### config.mk
export PLATFORM = ihp-sg13g2
export DESIGN_NAME = difftest_commit_serializer_flat
export DESIGN_NICKNAME = d
export VERILOG_FILES = /design/src/rtl/difftest_commit_serializer_if.sv /design/src/rtl/difftest_commit_serializer.sv /design/src/flat_wrapper.sv
export SDC_FILE = /design/constraint.sdc
export NUM_CORES = 2
export LEC_CHECK = 0
export BUFFER_PORTS_ARGS = -buffer_cell sg13g2_buf_2
export CORE_MARGIN = 20
export CORE_UTILIZATION = 45
export CTS_BUF_LIST = sg13g2_buf_8 sg13g2_buf_16
export DETAILED_ROUTE_END_ITERATION = 12
export HOLD_SLACK_MARGIN = 0.06
export MAX_ROUTING_LAYER = Metal4
export PLACE_DENSITY = 0.7
export SETUP_SLACK_MARGIN = 0.05
export SLEW_MARGIN = 20
export SYNTH_ARGS = -nofsm -noshare
export SYNTH_HDL_FRONTEND = slang
export SYNTH_SLANG_ARGS = --single-unit
### constraint.sdc
create_clock -name clk -period 2.2 [get_ports clk]
set_input_delay 0.11 -clock clk [delete_from_list [all_inputs] [get_ports clk]]
set_output_delay 0.11 -clock clk [all_outputs]
set_load 0.02 [all_outputs]
### src/rtl/difftest_commit_serializer_if.sv
// Commit-bundle ingress and single-beat trace egress bundled as one port.
// slave = serializer side, master = commit stage + trace sink side.
interface difftest_commit_serializer_if #(
  parameter int CONFIG_P_COMMIT_WIDTH = 1,
  parameter int CONFIG_DW             = 64,
  parameter int CONFIG_PC_W           = 62,
  parameter int CONFIG_INSN_DW        = 32,
  parameter int CONFIG_LRF_AW         = 5
);
  localparam int CW = 1 << CONFIG_P_COMMIT_WIDTH;

  logic [CW-1:0]                in_valid;
  logic [CONFIG_PC_W*CW-1:0]    in_pc;
  logic [CONFIG_INSN_DW*CW-1:0] in_ins;
  logic [CW-1:0]                in_wen;
  logic [CONFIG_LRF_AW*CW-1:0]  in_wnum;
  logic [CONFIG_DW*CW-1:0]      in_wdat;
  logic                         in_excp;
  logic [7:0]                   in_excp_vect;
  logic                         in_ready;

  logic                         out_valid;
  logic                         out_ready;
  logic                         out_kind;
  logic [CONFIG_PC_W-1:0]       out_pc;
  logic [CONFIG_INSN_DW-1:0]    out_ins;
  logic                         out_wen;
  logic [CONFIG_LRF_AW-1:0]     out_wnum;
  logic [CONFIG_DW-1:0]         out_wdat;
  logic [7:0]                   out_excp_vect;
  logic                         out_last;
  logic [31:0]                  out_cycle;
  logic                         overflow;

  modport slave (
    input  in_valid, in_pc, in_ins, in_wen, in_wnum,
    input  in_wdat, in_excp, in_excp_vect, out_ready,
    output in_ready, out_valid, out_kind, out_pc,
    output out_ins, out_wen, out_wnum, out_wdat,
    output out_excp_vect, out_last, out_cycle, overflow
  );

  modport master (
    output in_valid, in_pc, in_ins, in_wen, in_wnum,
    output in_wdat, in_excp, in_excp_vect, out_ready,
    input  in_ready, out_valid, out_kind, out_pc,
    input  out_ins, out_wen, out_wnum, out_wdat,
    input  out_excp_vect, out_last, out_cycle, overflow
  );
endinterface

### src/rtl/difftest_commit_serializer.sv
// Buffers multi-lane commit bundles in a FIFO and drains them one beat
// at a time in lane order, exception beat last.
// Ports: clk, rst (sync, active high), bus (slave modport): in_* bundle
// push with in_ready, out_* beat stream with out_ready, sticky overflow.
// Option: DIFFTEST_SERIAL_CYCLE_STAMP_EN stamps each bundle with a cycle
// count shown on out_cycle; otherwise out_cycle is 0.
module difftest_commit_serializer #(
  parameter int CONFIG_P_COMMIT_WIDTH = 1,
  parameter int CONFIG_DW             = 64,
  parameter int CONFIG_PC_W           = 62,
  parameter int CONFIG_INSN_DW        = 32,
  parameter int CONFIG_LRF_AW         = 5,
  parameter int CONFIG_P_FIFO_DEPTH   = 2
) (
  input logic                             clk,
  input logic                             rst,
  difftest_commit_serializer_if.slave     bus
);
  localparam int CW    = 1 << CONFIG_P_COMMIT_WIDTH;
  localparam int DEPTH = 1 << CONFIG_P_FIFO_DEPTH;
  localparam int LPW   = CONFIG_P_COMMIT_WIDTH + 1;
  localparam int FAW   = CONFIG_P_FIFO_DEPTH;
  localparam int PCW   = CONFIG_PC_W;
  localparam int IW    = CONFIG_INSN_DW;
  localparam int RW    = CONFIG_LRF_AW;
  localparam int DW    = CONFIG_DW;

  typedef logic [LPW-1:0] lane_t;
  typedef logic [FAW:0]   ptr_t;
  typedef logic [FAW-1:0] idx_t;

  typedef struct packed {
    logic [CW-1:0]     valid;
    logic [PCW*CW-1:0] pc;
    logic [IW*CW-1:0]  ins;
    logic [CW-1:0]     wen;
    logic [RW*CW-1:0]  wnum;
    logic [DW*CW-1:0]  wdat;
    logic              excp;
    logic [7:0]        vect;
`ifdef DIFFTEST_SERIAL_CYCLE_STAMP_EN
    logic [31:0]       cyc;
`endif
  } entry_t;

  typedef struct packed {
    logic           kind;
    logic           last;
    logic [PCW-1:0] pc;
    logic [IW-1:0]  ins;
    logic           wen;
    logic [RW-1:0]  wnum;
    logic [DW-1:0]  wdat;
    logic [7:0]     vect;
`ifdef DIFFTEST_SERIAL_CYCLE_STAMP_EN
    logic [31:0]    cyc;
`endif
  } beat_t;

  typedef enum logic {
    S_IDLE,
    S_DRAIN
  } state_t;

  // Lowest valid lane at or above 'from'; CW means none left.
  function automatic lane_t nxt(
    input logic [CW-1:0] v,
    input lane_t         from
  );
    lane_t r;
    r = lane_t'(CW);
    for (int i = CW - 1; i >= 0; i--)
      if (v[i] && (i >= int'(from)))
        r = lane_t'(i);
    return r;
  endfunction

  // Lane index CW selects the exception beat.
  function automatic beat_t mk_beat(
    input entry_t e,
    input lane_t  l
  );
    beat_t b;
    int    k;
    b = '0;
    k = int'(l);
`ifdef DIFFTEST_SERIAL_CYCLE_STAMP_EN
    b.cyc = e.cyc;
`endif
    if (k >= CW) begin
      b.kind = 1'b1;
      b.last = 1'b1;
      b.vect = e.vect;
    end else begin
      b.pc   = e.pc[k*PCW +: PCW];
      b.ins  = e.ins[k*IW +: IW];
      b.wen  = e.wen[k +: 1];
      b.wnum = e.wnum[k*RW +: RW];
      b.wdat = e.wdat[k*DW +: DW];
      b.last = (nxt(e.valid, l + lane_t'(1)) == lane_t'(CW))
             && !e.excp;
    end
    return b;
  endfunction

  entry_t mem [DEPTH];
  ptr_t   wptr, rptr, cnt;
  state_t state;
  lane_t  lane_ptr;
  beat_t  beat;
  logic   ov, ovf;
  logic   push, wr, full, empty;
  entry_t in_e, cur_e, ld_e;
  logic   ld_ok;
  lane_t  ld_lane, step_lane;
  idx_t   nidx;

`ifdef DIFFTEST_SERIAL_CYCLE_STAMP_EN
  logic [31:0] cyc_q;
`endif

  assign push  = (|bus.in_valid) | bus.in_excp;
  assign empty = (wptr == rptr);
  assign full  = (wptr[FAW] != rptr[FAW])
              && (wptr[FAW-1:0] == rptr[FAW-1:0]);
  assign wr    = push && !full;
  assign cnt   = wptr - rptr;
  assign nidx  = rptr[FAW-1:0] + idx_t'(1);

  always_comb begin
    in_e       = '0;
    in_e.valid = bus.in_valid;
    in_e.pc    = bus.in_pc;
    in_e.ins   = bus.in_ins;
    in_e.wen   = bus.in_wen;
    in_e.wnum  = bus.in_wnum;
    in_e.wdat  = bus.in_wdat;
    in_e.excp  = bus.in_excp;
    in_e.vect  = bus.in_excp_vect;
`ifdef DIFFTEST_SERIAL_CYCLE_STAMP_EN
    in_e.cyc   = cyc_q;
`endif
  end

  // The next bundle comes from the FIFO when one is queued behind the
  // head; otherwise it is taken straight from this cycle's push so a
  // bundle can appear the cycle after it arrives.
  always_comb begin
    cur_e = mem[rptr[FAW-1:0]];
    if (state == S_IDLE) begin
      ld_ok = !empty || wr;
      ld_e  = empty ? in_e : cur_e;
    end else begin
      ld_ok = (cnt > ptr_t'(1)) || wr;
      ld_e  = (cnt > ptr_t'(1)) ? mem[nidx] : in_e;
    end
    ld_lane   = nxt(ld_e.valid, lane_t'(0));
    step_lane = nxt(cur_e.valid, lane_ptr + lane_t'(1));
  end

  always_ff @(posedge clk) begin
    if (!rst && wr)
      mem[wptr[FAW-1:0]] <= in_e;
  end

  always_ff @(posedge clk) begin
    if (rst) begin
      state    <= S_IDLE;
      wptr     <= '0;
      rptr     <= '0;
      lane_ptr <= '0;
      ov       <= 1'b0;
      ovf      <= 1'b0;
      beat     <= '0;
`ifdef DIFFTEST_SERIAL_CYCLE_STAMP_EN
      cyc_q    <= '0;
`endif
    end else begin
`ifdef DIFFTEST_SERIAL_CYCLE_STAMP_EN
      cyc_q <= cyc_q + 32'd1;
`endif
      if (wr)
        wptr <= wptr + ptr_t'(1);
      if (push && full)
        ovf <= 1'b1;
      unique case (state)
        S_IDLE: begin
          if (ld_ok) begin
            state    <= S_DRAIN;
            ov       <= 1'b1;
            lane_ptr <= ld_lane;
            beat     <= mk_beat(ld_e, ld_lane);
          end
        end
        S_DRAIN: begin
          if (bus.out_ready) begin
            if (beat.last) begin
              rptr <= rptr + ptr_t'(1);
              if (ld_ok) begin
                lane_ptr <= ld_lane;
                beat     <= mk_beat(ld_e, ld_lane);
              end else begin
                state    <= S_IDLE;
                ov       <= 1'b0;
                lane_ptr <= '0;
                beat     <= '0;
              end
            end else begin
              lane_ptr <= step_lane;
              beat     <= mk_beat(cur_e, step_lane);
            end
          end
        end
        default: state <= S_IDLE;
      endcase
    end
  end

  assign bus.in_ready      = !full;
  assign bus.out_valid     = ov;
  assign bus.out_kind      = beat.kind;
  assign bus.out_last      = beat.last;
  assign bus.out_pc        = beat.pc;
  assign bus.out_ins       = beat.ins;
  assign bus.out_wen       = beat.wen;
  assign bus.out_wnum      = beat.wnum;
  assign bus.out_wdat      = beat.wdat;
  assign bus.out_excp_vect = beat.vect;
  assign bus.overflow      = ovf;
`ifdef DIFFTEST_SERIAL_CYCLE_STAMP_EN
  assign bus.out_cycle     = beat.cyc;
`else
  assign bus.out_cycle     = 32'd0;
`endif
endmodule
### src/flat_wrapper.sv
// flat-port wrapper written by rule: the top's interface ports become plain ports
module difftest_commit_serializer_flat 
#(
  parameter int CONFIG_P_COMMIT_WIDTH = 1,
  parameter int CONFIG_DW             = 64,
  parameter int CONFIG_PC_W           = 62,
  parameter int CONFIG_INSN_DW        = 32,
  parameter int CONFIG_LRF_AW         = 5,
  parameter int CONFIG_P_FIFO_DEPTH   = 2
)
  (clk, rst, bus_in_valid, bus_in_pc, bus_in_ins, bus_in_wen, bus_in_wnum, bus_in_wdat, bus_in_excp, bus_in_excp_vect, bus_out_ready, bus_in_ready, bus_out_valid, bus_out_kind, bus_out_pc, bus_out_ins, bus_out_wen, bus_out_wnum, bus_out_wdat, bus_out_excp_vect, bus_out_last, bus_out_cycle, bus_overflow);
  difftest_commit_serializer_if #(.CONFIG_P_COMMIT_WIDTH(CONFIG_P_COMMIT_WIDTH), .CONFIG_DW(CONFIG_DW), .CONFIG_PC_W(CONFIG_PC_W), .CONFIG_INSN_DW(CONFIG_INSN_DW), .CONFIG_LRF_AW(CONFIG_LRF_AW)) bus_i ();
  input logic clk;
  input logic rst;
  input wire logic [$bits(bus_i.in_valid)-1:0] bus_in_valid;
  input wire logic [$bits(bus_i.in_pc)-1:0] bus_in_pc;
  input wire logic [$bits(bus_i.in_ins)-1:0] bus_in_ins;
  input wire logic [$bits(bus_i.in_wen)-1:0] bus_in_wen;
  input wire logic [$bits(bus_i.in_wnum)-1:0] bus_in_wnum;
  input wire logic [$bits(bus_i.in_wdat)-1:0] bus_in_wdat;
  input wire logic [$bits(bus_i.in_excp)-1:0] bus_in_excp;
  input wire logic [$bits(bus_i.in_excp_vect)-1:0] bus_in_excp_vect;
  input wire logic [$bits(bus_i.out_ready)-1:0] bus_out_ready;
  output wire logic [$bits(bus_i.in_ready)-1:0] bus_in_ready;
  output wire logic [$bits(bus_i.out_valid)-1:0] bus_out_valid;
  output wire logic [$bits(bus_i.out_kind)-1:0] bus_out_kind;
  output wire logic [$bits(bus_i.out_pc)-1:0] bus_out_pc;
  output wire logic [$bits(bus_i.out_ins)-1:0] bus_out_ins;
  output wire logic [$bits(bus_i.out_wen)-1:0] bus_out_wen;
  output wire logic [$bits(bus_i.out_wnum)-1:0] bus_out_wnum;
  output wire logic [$bits(bus_i.out_wdat)-1:0] bus_out_wdat;
  output wire logic [$bits(bus_i.out_excp_vect)-1:0] bus_out_excp_vect;
  output wire logic [$bits(bus_i.out_last)-1:0] bus_out_last;
  output wire logic [$bits(bus_i.out_cycle)-1:0] bus_out_cycle;
  output wire logic [$bits(bus_i.overflow)-1:0] bus_overflow;
  assign bus_i.in_valid = bus_in_valid;
  assign bus_i.in_pc = bus_in_pc;
  assign bus_i.in_ins = bus_in_ins;
  assign bus_i.in_wen = bus_in_wen;
  assign bus_i.in_wnum = bus_in_wnum;
  assign bus_i.in_wdat = bus_in_wdat;
  assign bus_i.in_excp = bus_in_excp;
  assign bus_i.in_excp_vect = bus_in_excp_vect;
  assign bus_i.out_ready = bus_out_ready;
  assign bus_in_ready = bus_i.in_ready;
  assign bus_out_valid = bus_i.out_valid;
  assign bus_out_kind = bus_i.out_kind;
  assign bus_out_pc = bus_i.out_pc;
  assign bus_out_ins = bus_i.out_ins;
  assign bus_out_wen = bus_i.out_wen;
  assign bus_out_wnum = bus_i.out_wnum;
  assign bus_out_wdat = bus_i.out_wdat;
  assign bus_out_excp_vect = bus_i.out_excp_vect;
  assign bus_out_last = bus_i.out_last;
  assign bus_out_cycle = bus_i.out_cycle;
  assign bus_overflow = bus_i.overflow;
  difftest_commit_serializer #(.CONFIG_P_COMMIT_WIDTH(CONFIG_P_COMMIT_WIDTH), .CONFIG_DW(CONFIG_DW), .CONFIG_PC_W(CONFIG_PC_W), .CONFIG_INSN_DW(CONFIG_INSN_DW), .CONFIG_LRF_AW(CONFIG_LRF_AW), .CONFIG_P_FIFO_DEPTH(CONFIG_P_FIFO_DEPTH)) u_core (.clk(clk), .rst(rst), .bus(bus_i));
endmodule
# After elaboration in Yosys (flattened, before gate mapping)
# Memory sizes are Yosys's and may differ from the RTL's. A register that Yosys moved wholly into a read port is not among the register bits.
# Cells that the tools add are included.
# op_classes
add_sub_neg,7
multipliers,4
n_div,0
n_lt_le_gt_ge,9
eq_ne,10
n_shift,10
mux,57
bitwise_logic,2
reduce_logical,24
# op_table
cell,count
$mux 339,3
$mux 174,4
$pmux 174 s2,1
$mux 164,2
$shiftx 128x9->64,2
$shiftx 124x32->62,2
$shiftx 64x8->32,2
$shiftx 10x32->5,2
$mux 2,27
$mux 8,2
$mux 1,15
$mul 2x5->7 const B,2
$logic_and 1x1->1,13
$ge 1x2->1 const A,6
$mul 2x3->5 const B,2
$add 2x1->2 const B,4
$add 3x1->3 const B,2
$eq 2x2->1 const B,3
$ne 2x2->1 const B,3
$shiftx 2x3->1,2
$logic_not 1->1,5
$ge 2x2->1 const B,2
$pmux 1 s2,2
$pmux 2 s2,1
other kinds (13),14
# word_totals
regBits,185
latchBits,0
ram_bits,1356
romBits,0
output_inout_bits,209
word_cells,138
mem_count,1
# mem_list
name,words,width,read_ports,rd_ports_with_merged_regs,write_ports,line,rtl
u_core.mem,4,339,2,1,1,difftest_commit_serializer.sv:106,entry_t mem [DEPTH];

# Logic depth before layout (Yosys ltp)
# logic_depth
word_depth,24
depth_mapped,14

# Worst setup path after synthesis
# Ideal clock, no wire load.
# synth_timing
path_type,register to register
from,reg u_core.rptr[1]
to,reg u_core.beat (netlist bit u_core.bus.out_pc[44])
arrival_ns,1.646
t_required_ns,2.075
setup_slack_ns,0.428
path_stages_with_launch,15
period_less_slack_ns,1.772
path_cell_list,dfrbpq_1 buf_8 xor2_1 or3_1 buf_2 mux2_1 a221oi_1 buf_4 nand2b_2 buf_4 nor2_2 buf_8 buf_8 a221oi_1 nor3_1
# synth_via
elab_chain_cells,13
elab_cells_between_ends,29
# synth_rtl
element,line,rtl
start: declaration,difftest_commit_serializer.sv:107,"ptr_t wptr, rptr, cnt;"
start signal: assignment,difftest_commit_serializer.sv:198,rptr <= rptr + ptr_t'(1);
$sub 3x3->3 or $add 2x1->2 (tied branches),"difftest_commit_serializer.sv:127, difftest_commit_serializer.sv:128",
$gt 3x1->1 or $mem_v2 4x339 (tied branches),-,
$mux 339,difftest_commit_serializer.sv:155,ld_e = (cnt > ptr_t'(1)) ? mem[nidx] : in_e;
$mux 339,difftest_commit_serializer.sv:150,if (state == S_IDLE) begin
$mux 2 (2 in a row),difftest_commit_serializer.sv:73,if (v[i] && (i >= int'(from)))
$mul 2x5->7,difftest_commit_serializer.sv:95,b.pc = e.pc[k*PCW +: PCW];
$shiftx 124x32->62,difftest_commit_serializer.sv:95,
$mux 164,difftest_commit_serializer.sv:90,if (k >= CW) begin
$mux 174,difftest_commit_serializer.sv:199,if (ld_ok) begin
$mux 174,difftest_commit_serializer.sv:197,if (beat.last) begin
$mux 174,difftest_commit_serializer.sv:196,if (bus.out_ready) begin
$pmux 174 s2,difftest_commit_serializer.sv:186,unique case (state)
end signal: assignment,difftest_commit_serializer.sv:192,"beat <= mk_beat(ld_e, ld_lane);"
end signal: assignment,difftest_commit_serializer.sv:201,"beat <= mk_beat(ld_e, ld_lane);"
end signal: assignment,difftest_commit_serializer.sv:210,"beat <= mk_beat(cur_e, step_lane);"
end: declaration,difftest_commit_serializer.sv:110,beat_t beat;
# Several ways; a longest one is shown, not always the timed one. The select of a mux whose other input is x is not followed.
# A chain may end at the register's enable or synchronous reset.

# Worst setup path in the final report
# layout_timing
from,reg u_core.rptr[1]
to,reg u_core.beat (netlist bit u_core.bus.out_wdat[20])
# layout_via
elab_chain_cells,12
elab_cells_between_ends,28
# layout_rtl
element,line
$sub 3x3->3 or $add 2x1->2 (tied branches),"difftest_commit_serializer.sv:127, difftest_commit_serializer.sv:128"
$gt 3x1->1 or $mem_v2 4x339 (tied branches),-
$mux 339,difftest_commit_serializer.sv:155
$mux 339,difftest_commit_serializer.sv:150
$mux 2 (2 in a row),difftest_commit_serializer.sv:73
$shiftx 128x9->64 or $ge 2x2->1 (tied branches),"difftest_commit_serializer.sv:99, difftest_commit_serializer.sv:90"
$mux 164,difftest_commit_serializer.sv:90
$mux 174,difftest_commit_serializer.sv:199
$mux 174,difftest_commit_serializer.sv:197
$mux 174,difftest_commit_serializer.sv:196
$pmux 174 s2,difftest_commit_serializer.sv:186
# Several ways; a longest one is shown, not always the timed one. The select of a mux whose other input is x is not followed.

==> results.json <==
{
  "outcome": "complete, but fails checks",
  "violations": "max-fanout violations",
  "yosysUniqueCellTypes": 34,
  "dr.pass1.iters": 7,
  "maxCapViolations": 0,
  "cts.clk_slew.worst_paths_ns": 0.03,
  "p_leak_nw": 11620,
  "grt_overflow": 0,
  "drt-metal2-wl_um": 200700,
  "avgSynthCellArea_sq_um": 22.65,
  "period_share_pct": 99.90,
  "crit_required_ns": 2.54,
  "cts.sinks": 1542,
  "ys_top_cells_by_count": "mux2_1, dfrbpq_1, buf_1",
  "drv_fanout": 2,
  "drtAntennaViolNets": 0,
  "clk_latency_ns": 0.47,
  "synth-seq-cells": 1542,
  "routed_wl_um": 403400,
  "fp.dieH_um": 643.5,
  "worstMarginPinSlew_ns": 0.4689,
  "whs_endpoint": "u_core.mem[1][127]$_DFFE_PP_",
  "viasPerCell": 6.689,
  "hold_violations": 0,
  "clock_skew_ns": 0.02247,
  "final_layout_size_suffix_gt1_share_pct": 12.45,
  "startpoint_type": "register",
  "grt_pass1_vias": 70840,
  "grt_pass1_wl_um": 585900,
  "power.density_nw_per_um2": 570.2,
  "drt_iter0_drc": 4353,
  "crit_path_max_fanout": 8,
  "r2r_slack_ns": 0.002,
  "row_count": 158,
  "crit_slowest_cell": "mux4_1",
  "synth-main-ff-cell": "dfrbpq_1",
  "metal3_length_um": 184200,
  "synth_top_area_cell": "dfrbpq_1",
  "die-area_sq_um": 414000,
  "grtUsageTotal_pct": 16.64,
  "fmax_mhz": 455.0,
  "reg2regPathDepth": 14,
  "end_kind": "register",
  "synthCells": 7235,
  "place_congestion": 0.6562,
  "slew_headroom_pct": 81.30,
  "grt_max_degree": 17,
  "power_mw": 113.7,
  "path_class": "reg -> reg",
  "netlist_area_sq_um": 163900,
  "fillers": 18040,
  "r2r-end": "u_core.bus.out_wdat[20]$_SDFFE_PP0P_",
  "min_period_ns": 2.198,
  "crit_start": "u_core.rptr[1]$_SDFFE_PP0P_",
  "start_util_pct": 45.51,
  "cts_root_buffer": "buf_16",
  "hpwl_um": 310100,
  "drc": 0,
  "vias": 67590,
  "slew_violations": 0,
  "cts_max_level": 5,
  "cpPeakStageDelay_ns": 0.26,
  "post-route-util_pct": 55.38,
  "ys_seq_area_share_pct": 46.10,
  "path_cells": "buf_4, buf_2, mux4_1, nand2b_1, nor4_1, a221oi_1, buf_2, nand2b_2, buf_8, buf_4, buf_1, o21ai_1, a22oi_1, o21ai_1",
  "hold_path_class": "in -> reg",
  "cts-buffers-inserted": 242,
  "num_io_pins": 551,
  "cts_tree": "done",
  "antenna_found_initial": 19,
  "place_inst": 9458,
  "yosysMostFrequentCell": "mux2_1",
  "wl_metal4_um": 18490,
  "reg2reg_from": "u_core.rptr[1]$_SDFFE_PP0P_",
  "final_cells": 10110,
  "port-buffer-count": 518,
  "tapCellCount": 0,
  "yosys_warnings": 1,
  "area_growth_syn_to_layout_pct": 21.69,
  "synth_top_area_share_pct": 46.10,
  "ir_drop_uv": 13110,
  "wl_per_cell_um": 39.92,
  "arrival_ns": 2.53,
  "whs_path_depth": 3,
  "hold_ws_ns": 0.2500,
  "synth.area.top_cells": "dfrbpq_1, mux2_1, mux4_1, buf_1, o21ai_1",
  "setup_viol": 0,
  "clockBufferDepth": 4,
  "nNetsFinal": 10440,
  "die_x_um": 643.5,
  "core-area_sq_um": 360100,
  "min_from": "bus_in_wdat[118]"
}
-- where the power goes --
| part | switching, mW | internal [mW] |
|---|---|---|
| clock | 8.82 | 16.1 |
| sequential | 6.20 | 53.8 |
| combinational | 12.4 | 16.4 |
| total | 27.4 | 86.3 |
-- cells by family (layout without fill, tap and decap cells) --
| logic type | Yosys count | in the layout | share of synthesized area [%] |
|---|---|---|---|
| simple gates | 857 | 857 | 4.292 |
| compound gates | 1141 | 1141 | 7.333 |
| flops | 1542 | 1542 | 46.10 |
| xor+xnor | 10 | 10 | 0.08858 |
| buf+inv | 1179 | 2465 | 6.194 |
| mux | 2504 | 2504 | 35.98 |
| other cells | 2 | 1586 | 0.008858 |
-- registers in the layout, indices dropped and copies added, names as in the netlist, named ones only --
name / cells
u_core.bus.out_pc: 62
u_core.bus.out_ins: 32
u_core.bus.out_kind: 1
u_core.bus.out_wdat: 64
u_core.bus.out_valid: 1
u_core.bus.out_excp_vect: 8
u_core.mem: 1356
u_core.bus.out_wen: 1
u_core.wptr: 3
u_core.bus.overflow: 1
u_core.rptr: 3
u_core.state: 1
u_core.bus.out_wnum: 5
u_core.lane_ptr: 1
u_core.bus.out_last: 1
-- cell usage in the layout (no fill, tap or decap), types with 2 or more instances in the layout --
master         synthesis  final
a21oi_1              277    276
buf_1                690    758
o21ai_1              437    437
or2_1                  2      2
or3_1                  2      2
nand3_1              140    140
a221oi_1             247    247
and2_1               137    136
nor3_1                18     15
mux4_1               678    678
dfrbpq_1            1542   1540
nand2_1              367    365
nand2b_1              89     89
nor4_2                 3      5
nand2_2                1      3
antennanp              0     12
nor2_1                86     83
nor3_2                 2      5
tielo                  1     32
nor2_2                 2      5
xor2_1                 4      4
nor2b_1                3      2
buf_8                 16     89
dlygate4sd3_1          0    371
inv_2                  1      4
mux2_1              1826   1826
inv_1                106    104
xnor2_1                6      6
tiehi                  1   1542
dfrbpq_2               0      2
buf_2                242    812
buf_4                118     75
a22oi_1              180    180
buf_16                 6    252
-- per-layer routing --
metal | up-vias | part of all wire [%] | track usage (%)
Metal3 | 2260 | 46 | 20.07
Metal1 | 33060 | - | -
Metal4 | 0 | 4.6 | 0.6867
Metal5 | - | 0 | -
Metal2 | 32280 | 50 | 28.39
-- cell type report --
| cell class | count | area (sq um) | share of cell area [%] |
|---|---|---|---|
| antenna | 12 | 65.32 | 0.03276 |
| sequential | 1542 | 75540 | 37.88 |
| timing repair buffer | 2114 | 22520 | 11.29 |
| tie | 1574 | 11420 | 5.729 |
| multi-input combinational | 4512 | 78240 | 39.23 |
| clock buffer | 243 | 11020 | 5.528 |
| inverter | 107 | 587.9 | 0.2948 |
| clock inverter | 1 | 7.258 | 0.003640 |
-- what timing repair did --
action	4_1_cts	5_1_grt
gates resized for setup	53	123
hold buffers	370	1
endpoints found under the setup margin	357	920
pin swaps	5	19
hold endpoints to repair	1537	5
setup buffers	5	15
-- metrics by stage --
step | setup WS [ns] | instance area (sq um) | TNS (ns)
6_report | 0.002206 | 199400 | 0
5_1_grt | -0.02669 | 199400 | -0.1399
4_1_cts | -0.02103 | 198800 | -0.2011
2_1_floorplan | 0.4282 | 175300 | 0
3_5_place_dp | -0.5280 | 181500 | -28.67
3_3_place_gp | -0.01750 | 181400 | -0.01916
-- critical path, delay by kind of cell, from the launching register on --
kind	cells	cell delay, ns
simple gates	3	0.33
flops	1	0.19
compound gates	4	0.40
buf+inv	6	0.89
mux	1	0.26
-- how the worst max path moves through the flow --
stage	end	slack (ns)	depth (start not counted)
after detailed placement	u_core.bus.out_last$_SDFFE_PP0P_	-0.53	15
final	u_core.bus.out_wdat[20]$_SDFFE_PP0P_	0.002	14
after floorplan	u_core.bus.out_pc[44]$_SDFFE_PP0P_	0.43	14
after global routing	u_core.bus.out_ins[2]$_SDFFE_PP0P_	-0.03	12
after global placement	u_core.bus.out_pc[10]$_SDFFE_PP0P_	-0.02	9
after CTS	u_core.mem[1][204]$_DFFE_PP_	-0.02	10
Power figures use the tool's default switching activity.
